[config.mk]
export PLATFORM = ihp-sg13g2
export DESIGN_NAME = xvga_timing
export DESIGN_NICKNAME = d
export VERILOG_FILES = /design/src/rtl/xvga_pkg.sv /design/src/rtl/sync_delay.sv /design/src/rtl/xvga_timing.sv
export SDC_FILE = /design/constraint.sdc
export NUM_CORES = 1
export LEC_CHECK = 0
export ABC_AREA = 1
export BUFFER_PORTS_ARGS = -buffer_cell sg13g2_buf_2
export CAP_MARGIN = 5
export CELL_PAD_IN_SITES_DETAIL_PLACEMENT = 0
export CELL_PAD_IN_SITES_GLOBAL_PLACEMENT = 1
export CORE_MARGIN = 20
export CORE_UTILIZATION = 46
export DETAILED_ROUTE_END_ITERATION = 8
export PLACE_DENSITY = 0.93
export SYNTH_ARGS = -nofsm -noshare
export SYNTH_HDL_FRONTEND = slang
export SYNTH_HIERARCHICAL = 1
export SYNTH_SLANG_ARGS = --single-unit
export TNS_END_PERCENT = 10
[constraint.sdc]
create_clock -name vclock -period 3.1 [get_ports vclock]
set_input_delay 0.31 -clock vclock [delete_from_list [all_inputs] [get_ports vclock]]
set_output_delay 0.31 -clock vclock [all_outputs]
set_load 0.01 [all_outputs]
[src/rtl/xvga_pkg.sv]
// Shared XVGA (1024x768@60) timing defaults, count widths and the sync bundle type.
package xvga_pkg;

  localparam int unsigned XVGA_H_ACTIVE = 1024;
  localparam int unsigned XVGA_H_FP     = 24;
  localparam int unsigned XVGA_H_SYNC   = 136;
  localparam int unsigned XVGA_H_BP     = 160;
  localparam int unsigned XVGA_V_ACTIVE = 768;
  localparam int unsigned XVGA_V_FP     = 3;
  localparam int unsigned XVGA_V_SYNC   = 6;
  localparam int unsigned XVGA_V_BP     = 29;

  localparam int unsigned XVGA_H_TOTAL  = 1344;
  localparam int unsigned XVGA_V_TOTAL  = 806;

  localparam int unsigned HCNT_W = 11;
  localparam int unsigned VCNT_W = 10;
  localparam int unsigned FCNT_W = 8;

  // Bit order fixes the 3-bit delay-line word as {hsync, vsync, blank}.
  typedef struct packed {
    logic hsync;
    logic vsync;
    logic blank;
  } sync_t;

  localparam sync_t SYNC_IDLE = '{hsync: 1'b1, vsync: 1'b1, blank: 1'b1};

endpackage

[src/rtl/sync_delay.sv]
// Fixed-depth shift register for the {hsync, vsync, blank} bundle; stages reset to all ones.
module sync_delay
  import xvga_pkg::*;
#(
  parameter int unsigned DEPTH = 2
) (
  input  logic  clk,
  input  logic  rst,
  input  sync_t din,
  output sync_t dout
);

  sync_t stage_q [DEPTH];
  sync_t stage_d [DEPTH];

  always_comb begin
    stage_d[0] = din;
    for (int i = 1; i < int'(DEPTH); i++) begin
      stage_d[i] = stage_q[i-1];
    end
  end

  always_ff @(posedge clk or posedge rst) begin
    if (rst) begin
      for (int i = 0; i < int'(DEPTH); i++) begin
        stage_q[i] <= SYNC_IDLE;
      end
    end else begin
      for (int i = 0; i < int'(DEPTH); i++) begin
        stage_q[i] <= stage_d[i];
      end
    end
  end

  assign dout = stage_q[DEPTH-1];

endmodule

[src/rtl/xvga_timing.sv]
// XVGA raster timing generator: counters, syncs, blank and frame counter, all registered.
// Optional delayed sync copies are built when XVGA_SYNC_DELAY_EN is defined.
module xvga_timing
  import xvga_pkg::*;
#(
  parameter int unsigned H_ACTIVE   = XVGA_H_ACTIVE,
  parameter int unsigned H_FP       = XVGA_H_FP,
  parameter int unsigned H_SYNC     = XVGA_H_SYNC,
  parameter int unsigned H_BP       = XVGA_H_BP,
  parameter int unsigned V_ACTIVE   = XVGA_V_ACTIVE,
  parameter int unsigned V_FP       = XVGA_V_FP,
  parameter int unsigned V_SYNC     = XVGA_V_SYNC,
  parameter int unsigned V_BP       = XVGA_V_BP,
  parameter int unsigned SYNC_DELAY = 2
) (
  input  logic              vclock,
  input  logic              reset,
  output logic [HCNT_W-1:0] hcount,
  output logic [VCNT_W-1:0] vcount,
  output logic              hsync,
  output logic              vsync,
  output logic              blank,
  output logic              frame_start,
`ifdef XVGA_SYNC_DELAY_EN
  output logic [FCNT_W-1:0] frame_cnt,
  output logic              hsync_d,
  output logic              vsync_d,
  output logic              blank_d
`else
  output logic [FCNT_W-1:0] frame_cnt
`endif
);

  localparam int unsigned H_TOTAL = H_ACTIVE + H_FP + H_SYNC + H_BP;
  localparam int unsigned V_TOTAL = V_ACTIVE + V_FP + V_SYNC + V_BP;

  // Boundaries resolved at elaboration so runtime compares stay at count width.
  localparam logic [HCNT_W-1:0] H_LAST   = HCNT_W'(H_TOTAL - 1);
  localparam logic [HCNT_W-1:0] HA_END   = HCNT_W'(H_ACTIVE);
  localparam logic [HCNT_W-1:0] HS_FIRST = HCNT_W'(H_ACTIVE + H_FP);
  localparam logic [HCNT_W-1:0] HS_LAST  = HCNT_W'(H_ACTIVE + H_FP + H_SYNC - 1);
  localparam logic [VCNT_W-1:0] V_LAST   = VCNT_W'(V_TOTAL - 1);
  localparam logic [VCNT_W-1:0] VA_END   = VCNT_W'(V_ACTIVE);
  localparam logic [VCNT_W-1:0] VS_FIRST = VCNT_W'(V_ACTIVE + V_FP);
  localparam logic [VCNT_W-1:0] VS_LAST  = VCNT_W'(V_ACTIVE + V_FP + V_SYNC - 1);

  if (SYNC_DELAY < 1 || SYNC_DELAY > 8) begin : g_bad_delay
    $error("xvga_timing: SYNC_DELAY must be in 1..8");
  end
  if (H_TOTAL > (1 << HCNT_W) || V_TOTAL > (1 << VCNT_W)) begin : g_bad_total
    $error("xvga_timing: timing totals exceed counter width");
  end

  logic [HCNT_W-1:0] h_q, h_d;
  logic [VCNT_W-1:0] v_q, v_d;
  logic              hs_q, hs_d;
  logic              vs_q, vs_d;
  logic              blk_q, blk_d;
  logic              fs_q, fs_d;
  logic [FCNT_W-1:0] fc_q, fc_d;
  logic              h_wrap;

  // Next counts first; every decode below looks at the next counts so it lands with them.
  always_comb begin
    h_wrap = (h_q == H_LAST);
    h_d    = h_wrap ? '0 : h_q + HCNT_W'(1);
    v_d    = v_q;
    if (h_wrap) begin
      v_d = (v_q == V_LAST) ? '0 : v_q + VCNT_W'(1);
    end
    hs_d  = !((h_d >= HS_FIRST) && (h_d <= HS_LAST));
    vs_d  = !((v_d >= VS_FIRST) && (v_d <= VS_LAST));
    blk_d = (h_d >= HA_END) || (v_d >= VA_END);
    fs_d  = h_wrap && (v_q == V_LAST);
    fc_d  = fc_q + FCNT_W'(fs_d);
  end

  always_ff @(posedge vclock or posedge reset) begin
    if (reset) begin
      h_q   <= '0;
      v_q   <= '0;
      hs_q  <= 1'b1;
      vs_q  <= 1'b1;
      blk_q <= 1'b0;
      fs_q  <= 1'b0;
      fc_q  <= '0;
    end else begin
      h_q   <= h_d;
      v_q   <= v_d;
      hs_q  <= hs_d;
      vs_q  <= vs_d;
      blk_q <= blk_d;
      fs_q  <= fs_d;
      fc_q  <= fc_d;
    end
  end

  assign hcount      = h_q;
  assign vcount      = v_q;
  assign hsync       = hs_q;
  assign vsync       = vs_q;
  assign blank       = blk_q;
  assign frame_start = fs_q;
  assign frame_cnt   = fc_q;

`ifdef XVGA_SYNC_DELAY_EN
  sync_t dly_in;
  sync_t dly_out;

  assign dly_in = '{hsync: hs_q, vsync: vs_q, blank: blk_q};

  sync_delay #(
    .DEPTH(SYNC_DELAY)
  ) u_sync_delay (
    .clk (vclock),
    .rst (reset),
    .din (dly_in),
    .dout(dly_out)
  );

  assign hsync_d = dly_out.hsync;
  assign vsync_d = dly_out.vsync;
  assign blank_d = dly_out.blank;
`endif

endmodule

==> load_flow_metrics.sql, run 1 <==
INSERT INTO impl_metrics (metric_group, metric, value, unit) VALUES
('synth', 'synth_sequential_area_ratio', '58.7', '%'),
('worst_setup_path', 'worstPathRequired', '3.20', 'ns'),
('timing', 'fanout_violations', '0', ''),
('route', 'final_antenna_net_count', '0', ''),
('timing', 'final_hold_viol_count', '0', ''),
('route', 'remaining_drc_errors', '0', ''),
('pwr', 'total_leakage_power', '155', 'nW'),
('clocking', 'cts.reportedPaths.clkPinSlew', '0.04', 'ns'),
('synth', 'synth.top_cells.by_area', 'dfrbpq_1 (59%), inv_1 (4.9%), nor2_1 (4.7%)', ''),
('grt', 'first_pass_grt_wire_length', '7580', 'um'),
('synth', 'total_of_flip_flops_plus_latches_after_synthesis', '33', ''),
('worst_hold_path', 'holdPathEnd', 'hcount[1]', ''),
('synth', 'synth.cell_area', '2750', 'um^2'),
('synth', 'synth-warning-count', '3', ''),
('timing', 'fmax', '0.552', 'GHz'),
('clocking', 'cts_htree_levels', '3', ''),
('clocking', 'worst_skew_pair.late_latency', '0.22', 'ns'),
('clocking', 'post_cts.repair.setup_buffers', '0', ''),
('place', 'dpl.hpwl', '3740', 'um'),
('route', 'totalWireLength', '4610', 'um'),
('place', 'port_buffers', '34', ''),
('timing', 'setup_tns', '0', 'ns'),
('timing', 'max_slew.worst_pin.slew', '0.232', 'ns'),
('worst_setup_path', 'critical_path_class', 'register to register', ''),
('floorplan', 'dieHeight', '117', 'um'),
('final_layout', 'num_antenna_cells', '0', ''),
('worst_hold_path', 'min_from', 'hcount[1]', ''),
('synth', 'syn_inst', '159', ''),
('worst_setup_path', 'critical_path_peak_fanout', '5', ''),
('route', 'detailedRoute.firstIterationViolations', '42', ''),
('final_layout', 'finalNetCount', '210', ''),
('worst_setup_path', 'timing.critical_path.from_type', 'register', ''),
('grt', 'via_count_of_the_first_global_routing_pass', '1272', ''),
('synth', 'yosys.area.top_type_share', '58.7', '%'),
('synth', 'postSynthAreaPerCell', '17.3', 'um^2'),
('clocking', 'cts_hold_buf', '0', ''),
('final_layout', 'area_delta_synth_final', '18.4', '%'),
('run_status', 'run_status', 'finished, final reports clean', ''),
('grt', 'antenna_found_initial', '0', ''),
('timing', 'worst_slew_margin_rel', '90.8', '%'),
('timing', 'setup_viol_count_final', '0', ''),
('clocking', 'clock_tree.buffer_depth', '2', ''),
('grt', 'global_route.overflow_total', '0', ''),
('worst_setup_path', 'timing.rr.end', 'vsync', ''),
('grt', 'maximum_number_of_pins_on_one_net_before_global_route_repair', '9', ''),
('route', 'route.detailed.vias_per_inst', '5.58', ''),
('route', 'vias', '1188', ''),
('floorplan', 'die_area', '13800', 'um^2'),
('timing', 'timing.final.max_slew_violations', '0', ''),
('timing', 'hold_ws', '0.294', 'ns'),
('clocking', 'cts-root-buf', 'buf_4', ''),
('floorplan', 'tap_cells', '0', ''),
('floorplan', 'pin_count', '35', ''),
('synth', 'ys_types', '22', ''),
('floorplan', 'rows', '19', ''),
('worst_hold_path', 'min-delay-path-class', 'register to register', ''),
('clocking', 'cts-resized-gates', '0', ''),
('timing', 'finalClockSkew', '0.00415', 'ns'),
('clocking', 'cts.sinks', '33', ''),
('timing', 'final_min_period_over_clock_period', '58.4', '%'),
('grt', 'globalRouteTotalUtil', '4.99', '%'),
('clocking', 'cts_tree', 'built', ''),
('pwr', 'power-per-cell-area', '242', 'nW/um^2'),
('clocking', 'cts_buffers', '9', ''),
('route', 'detail_route.wl_per_cell', '21.7', 'um'),
('synth', 'yosysTopAreaCell', 'dfrbpq_1', ''),
('worst_hold_path', 'min_path_cells', '1', ''),
('place', 'routabilityCongestion', '0.492', ''),
('floorplan', 'die_w', '117', 'um'),
('final_layout', 'post_route_cells_drive_above_1_share', '25.4', '%'),
('floorplan', 'floorplan.initialDensity', '49.9', '%'),
('worst_setup_path', 'cp_data_arrival_time', '1.91', 'ns'),
('worst_setup_path', 'timing.rr.start', 'hcount[0]', ''),
('floorplan', 'coreArea', '5520', 'um^2'),
('timing', 'finalWorstPathRequiredPeriod', '1.81', 'ns'),
('pwr', 'fin_total_pwr', '0.000790', 'W'),
('worst_setup_path', 'category_of_the_worst_setup_path_capture_point', 'register', ''),
('route', 'drt_pass1_iterations', '4', ''),
('pwr', 'ir_worst_vdd', '1450', 'uV'),
('worst_setup_path', 'reg2reg_setup_slack', '1.29', 'ns'),
('synth', 'synth_fp_nets', '161', ''),
('timing', 'unrepaired_setup_endpoints_after_global_routing', 'no', ''),
('worst_setup_path', 'depth_of_the_most_critical_reg_to_reg_path', '10', ''),
('run', 'max_cap_viol_count', '0', '');
## sequential cells by signal, indices dropped and copies added (netlist names)
signal / cells
vsync: 1
vcount: 10
frame_cnt: 8
hsync: 1
hcount: 11
blank: 1
frame_start: 1
## area by class of cell
cell class	instances	area [um^2]
multi-input cells	101	1000
clock buffers	9	131
flip-flops and latches	33	1620
repair buffers	38	337
inverters	25	136
clock inverters	7	38.1
fillers	313	2260
## placed cells by master, fill, tap and decap left out, types with 3 or more instances in the layout
cell,instances
buf_2,34
dfrbpq_1,33
inv_1,32
nor2_1,18
nand2_1,15
nand3_1,9
xnor2_1,9
buf_4,9
a21oi_1,8
nor3_1,7
xor2_1,6
nand4_1,5
nand2_2,4
and2_1,4
buf_1,4
nor3_2,3
o21ai_1,3
## per-layer routing
| metal | wire length (um) | GRT usage, % |
|---|---|---|
| Metal2 | 2470 | 11.9 |
| Metal3 | 2120 | 8.48 |
| Metal4 | 31 | 0 |
| Metal5 | 0 | 0 |
## Yosys cell counts
cell       n
nand2b_1   1
nor2b_2    2
dfrbpq_1  33
a21o_1     1
nor3_2     3
a21oi_2    1
and3_1     1
nand3_1    9
o21ai_1    3
nor2_2     1
nand2_2    4
a21oi_1    8
nor2b_1    2
inv_1     25
nand4_1    5
nor3_1     7
nor2_1    18
nor4_1     1
and2_1     4
xor2_1     6
nand2_1   15
xnor2_1    9
## kinds of logic after synthesis
family	synth area share, %
AND/OR/NAND/NOR	23.8
buffers and inverters	4.94
flip-flops	58.7
XOR/XNOR	7.91
AO/OA/AOI/OAI	4.61
## worst max-delay path by stage
stage                     cells past startpoint            to      start  slack (ns)
after global placement                       13  frame_cnt[7]  hcount[0]        1.36
after detailed placement                     10         vsync  hcount[0]        1.30
after CTS                                    10         vsync  hcount[0]        1.28
after floorplan                              13  frame_cnt[7]  hcount[0]        1.51
after global routing                         13  frame_cnt[7]  hcount[0]        1.08
final                                        10         vsync  hcount[0]        1.29
## worst max-delay path, stage by stage (launching register included)
cell and delay, ns:
dfrbpq_1 0.23, nand2_2 0.09, nor3_2 0.16, nand3_1 0.20, nor3_2 0.18, nand4_1 0.25, nor3_2 0.15, nand3_1 0.18
nand2_1 0.10, nand3_1 0.10, nor2_1 0.06
## per-stage QoR
step | cells | setup WS, ns | util [%] | area [um^2]
finish | 213 | 1.29 | 59.1 | 3260
floorplan | 159 | 1.51 | - | 2750
detailed placement | 197 | 1.30 | 56.0 | 3090
global route | 213 | 1.08 | 59.1 | 3260
CTS | 213 | 1.28 | 59.1 | 3260
global placement | 197 | 1.36 | 56.0 | 3090
## report_power, final
group	switching, W	internal (W)	total [W]
Combinational	0.00000555	0.00000113	0.00000670
Clock	0.000101	0.000113	0.000214
Sequential	0	0.000570	0.000570
(Power assumes the default switching activity.)
==> run 2, diff against run 1 <==
--- a/config.mk
+++ b/config.mk
@@ -11,9 +11,9 @@
 export CELL_PAD_IN_SITES_DETAIL_PLACEMENT = 0
 export CELL_PAD_IN_SITES_GLOBAL_PLACEMENT = 1
 export CORE_MARGIN = 20
-export CORE_UTILIZATION = 46
+export CORE_UTILIZATION = 39
 export DETAILED_ROUTE_END_ITERATION = 8
-export PLACE_DENSITY = 0.93
+export PLACE_DENSITY = 0.84
 export SYNTH_ARGS = -nofsm -noshare
 export SYNTH_HDL_FRONTEND = slang
 export SYNTH_HIERARCHICAL = 1
==> constraint.sdc (replaced) <==
create_clock -name vclock -period 1.57 [get_ports vclock]
set_input_delay 0.157 -clock vclock [delete_from_list [all_inputs] [get_ports vclock]]
set_output_delay 0.157 -clock vclock [all_outputs]
set_load 0.01 [all_outputs]
==> load_flow_metrics.sql, run 2 (same netlist as run 1, synthesis figures left out) <==
INSERT INTO impl_metrics (metric_group, metric, value, unit) VALUES
('timing', 'timing.final.max_slew_violations', '0', ''),
('floorplan', 'rows', '21', ''),
('pwr', 'internal_power', '0.00135', 'W'),
('clocking', 'cts_buffers', '9', ''),
('final_layout', 'finish.utilization', '52.7', '%'),
('route', 'vias', '1244', ''),
('floorplan', 'tap_cells', '0', ''),
('clocking', 'cts.reportedPaths.clkPinSlew', '0.04', 'ns'),
('route', 'detailedRoute.firstIterationViolations', '61', ''),
('grt', 'via_count_of_the_first_global_routing_pass', '1324', ''),
('pwr', 'power.switching', '0.000212', 'W'),
('timing', 'setup_tns', '0', 'ns'),
('route', 'totalWireLength', '4950', 'um'),
('grt', 'first_pass_grt_wire_length', '7830', 'um'),
('clocking', 'cts-root-buf', 'buf_4', ''),
('clocking', 'cts.sinks', '33', ''),
('timing', 'finalWorstPathRequiredPeriod', '1.57', 'ns'),
('pwr', 'pwr-share-clk', '27.1', '%'),
('worst_setup_path', 'critical_path_cell_with_the_highest_stage_delay', 'dfrbpq_1', ''),
('floorplan', 'die_w', '124', 'um'),
('final_layout', 'stdcell_area', '3490', 'um^2'),
('clocking', 'cts_hold_buf', '0', ''),
('pwr', 'total_leakage_power', '209', 'nW'),
('worst_setup_path', 'worstPathRequired', '1.68', 'ns'),
('run', 'max_cap_viol_count', '0', ''),
('floorplan', 'floorplan.initialDensity', '41.5', '%'),
('pwr', 'power_frac_seq', '72.0', '%'),
('pwr', 'swShare', '13.6', '%'),
('floorplan', 'dieHeight', '124', 'um'),
('worst_setup_path', 'worst_path_dominant_cell_family', 'simple AND/OR/NAND/NOR gates', ''),
('timing', 'final_hold_viol_count', '0', ''),
('grt', 'maximum_number_of_pins_on_one_net_before_global_route_repair', '9', ''),
('final_layout', 'num_antenna_cells', '0', ''),
('final_layout', 'finalNetCount', '235', ''),
('clocking', 'cts_htree_levels', '3', ''),
('run_status', 'run_status', 'finished, final reports clean', ''),
('place', 'dpl.hpwl', '3930', 'um'),
('worst_hold_path', 'min-delay-path-class', 'input port to async pin', ''),
('floorplan', 'pin_count', '35', ''),
('worst_setup_path', 'critical-path-top-cell-by-count', 'nand2_2', ''),
('grt', 'global_route.overflow_total', '0', ''),
('final_layout', 'mostFrequentLayoutCell', 'buf_2', ''),
('timing', 'worst_slew_margin_rel', '91.1', '%'),
('floorplan', 'coreArea', '6630', 'um^2'),
('place', 'routabilityCongestion', '0.494', ''),
('grt', 'antenna_found_initial', '0', ''),
('route', 'remaining_drc_errors', '0', ''),
('final_layout', 'post_route_cells_drive_above_1_share', '28.2', '%'),
('clocking', 'clock_tree.buffer_depth', '2', ''),
('timing', 'unrepaired_setup_endpoints_after_global_routing', 'yes', ''),
('timing', 'fanout_violations', '0', ''),
('place', 'port_buffers', '34', ''),
('timing', 'final_min_period_over_clock_period', '100', '%'),
('route', 'route.detailed.vias_per_inst', '5.23', ''),
('pwr', 'power-per-cell-area', '448', 'nW/um^2'),
('worst_setup_path', 'cp_data_arrival_time', '1.68', 'ns'),
('worst_setup_path', 'critical-path-max-stage-delay', '0.19', 'ns'),
('pwr', 'share_comb_of_total_power', '0.9', '%'),
('final_layout', 'mostFrequentLayoutCells', 'buf_2 (36), inv_1 (32), dfrbpq_1 (32)', ''),
('clocking', 'worst_skew_pair.late_latency', '0.22', 'ns'),
('route', 'detail_route.wl_per_cell', '20.8', 'um'),
('timing', 'finalClockSkew', '0.00374', 'ns'),
('route', 'final_antenna_net_count', '0', ''),
('place', 'placement.cell_area', '3210', 'um^2'),
('worst_setup_path', 'critical_path_peak_fanout', '4', ''),
('pwr', 'ir_worst_vdd', '4050', 'uV'),
('route', 'drt_pass1_iterations', '4', ''),
('floorplan', 'die_area', '15400', 'um^2'),
('timing', 'max_slew.worst_pin.slew', '0.223', 'ns'),
('grt', 'globalRouteTotalUtil', '4.64', '%'),
('timing', 'fmax', '0.637', 'GHz'),
('worst_setup_path', 'timing.critical_path.from_type', 'register', ''),
('final_layout', 'largest_register_ffs', '11', ''),
('worst_setup_path', 'critical_path_class', 'register to register', ''),
('worst_setup_path', 'crit_path_cell_trace', 'nand2_2, nor3_2, nand3_1, buf_4, buf_1, nor2_2, nand2_2, nor2_2, nand2_2, nor2b_2, nand2_2, nor2b_2, and3_1, nand2_1, xnor2_1', ''),
('timing', 'setup_viol_count_final', '0', ''),
('final_layout', 'area_delta_synth_final', '26.8', '%'),
('worst_setup_path', 'category_of_the_worst_setup_path_capture_point', 'register', ''),
('worst_setup_path', 'worstPathBufferInverterCount', '2', ''),
('clocking', 'cts_tree', 'built', '');
==> run 2: path summary, 6_finish.rpt <==
check	startpoint	end	slack, ns	depth (start not counted)
worst max register to register	hcount[0]	frame_cnt[7]	0.0004	15
worst max-delay path	hcount[0]	frame_cnt[7]	0.0004	15
worst min register to register	frame_cnt[7]	frame_cnt[7]	0.28	1
max in group asynchronous	reset	hcount[2]	0.87	4
min in group vclock	frame_cnt[7]	frame_cnt[7]	0.28	1
worst min-delay path	reset	frame_cnt[7]	0.25	2
==> run 2: power by group through the flow <==
stage          clock, W  combinational [W]  sequential (W)
2_1_floorplan         0         0.00000783         0.00114
3_3_place_gp          0          0.0000140         0.00114
3_5_place_dp          0          0.0000146         0.00114
4_1_cts        0.000439          0.0000145         0.00112
5_1_grt        0.000471          0.0000157         0.00112
6_report       0.000424          0.0000140         0.00112
==> run 2: final cells by class <==
type | count | area, um^2
Clock buffer | 9 | 131
Timing Repair Buffer | 63 | 530
Sequential cell | 33 | 1620
Inverter | 25 | 136
Fill cell | 405 | 3140
Clock inverter | 7 | 38.1
Multi-Input combinational cell | 101 | 1040
==> run 2: per-layer routing <==
metal,global-route usage [%],routed length [um],up-vias
Metal5,0,0,-
Metal4,0,69,0
Metal3,7.97,2380,12
Metal2,10.9,2490,542
Metal1,-,-,690
==> run 2: worst reg2reg max path, delay by kind of cell, from the launching register on <==
family                    cells  stage delay [ns]
and+or+nand+nor              12             0.99
xor gates and xnor gates      1             0.09
DFF                           1             0.19
buffers and inverters         2             0.17
==> run 2: per-stage QoR <==
step	hold slack, ns	power, W	std cells	setup WS [ns]
floorplan	0.285	0.00115	159	-0.0210
global placement	0.271	0.00115	213	-0.0120
detailed placement	0.275	0.00115	213	-0.0821
CTS	0.250	0.00158	233	0.00238
global route	0.255	0.00161	238	-0.199
finish	0.251	0.00156	238	0.000369
==> run 2: what timing repair did <==
action / CTS / global route
setup buffers: 4 / 5
pin swaps: 3 / 9
resized for setup: 3 / 8
endpoints found under the setup margin: 3 / 7
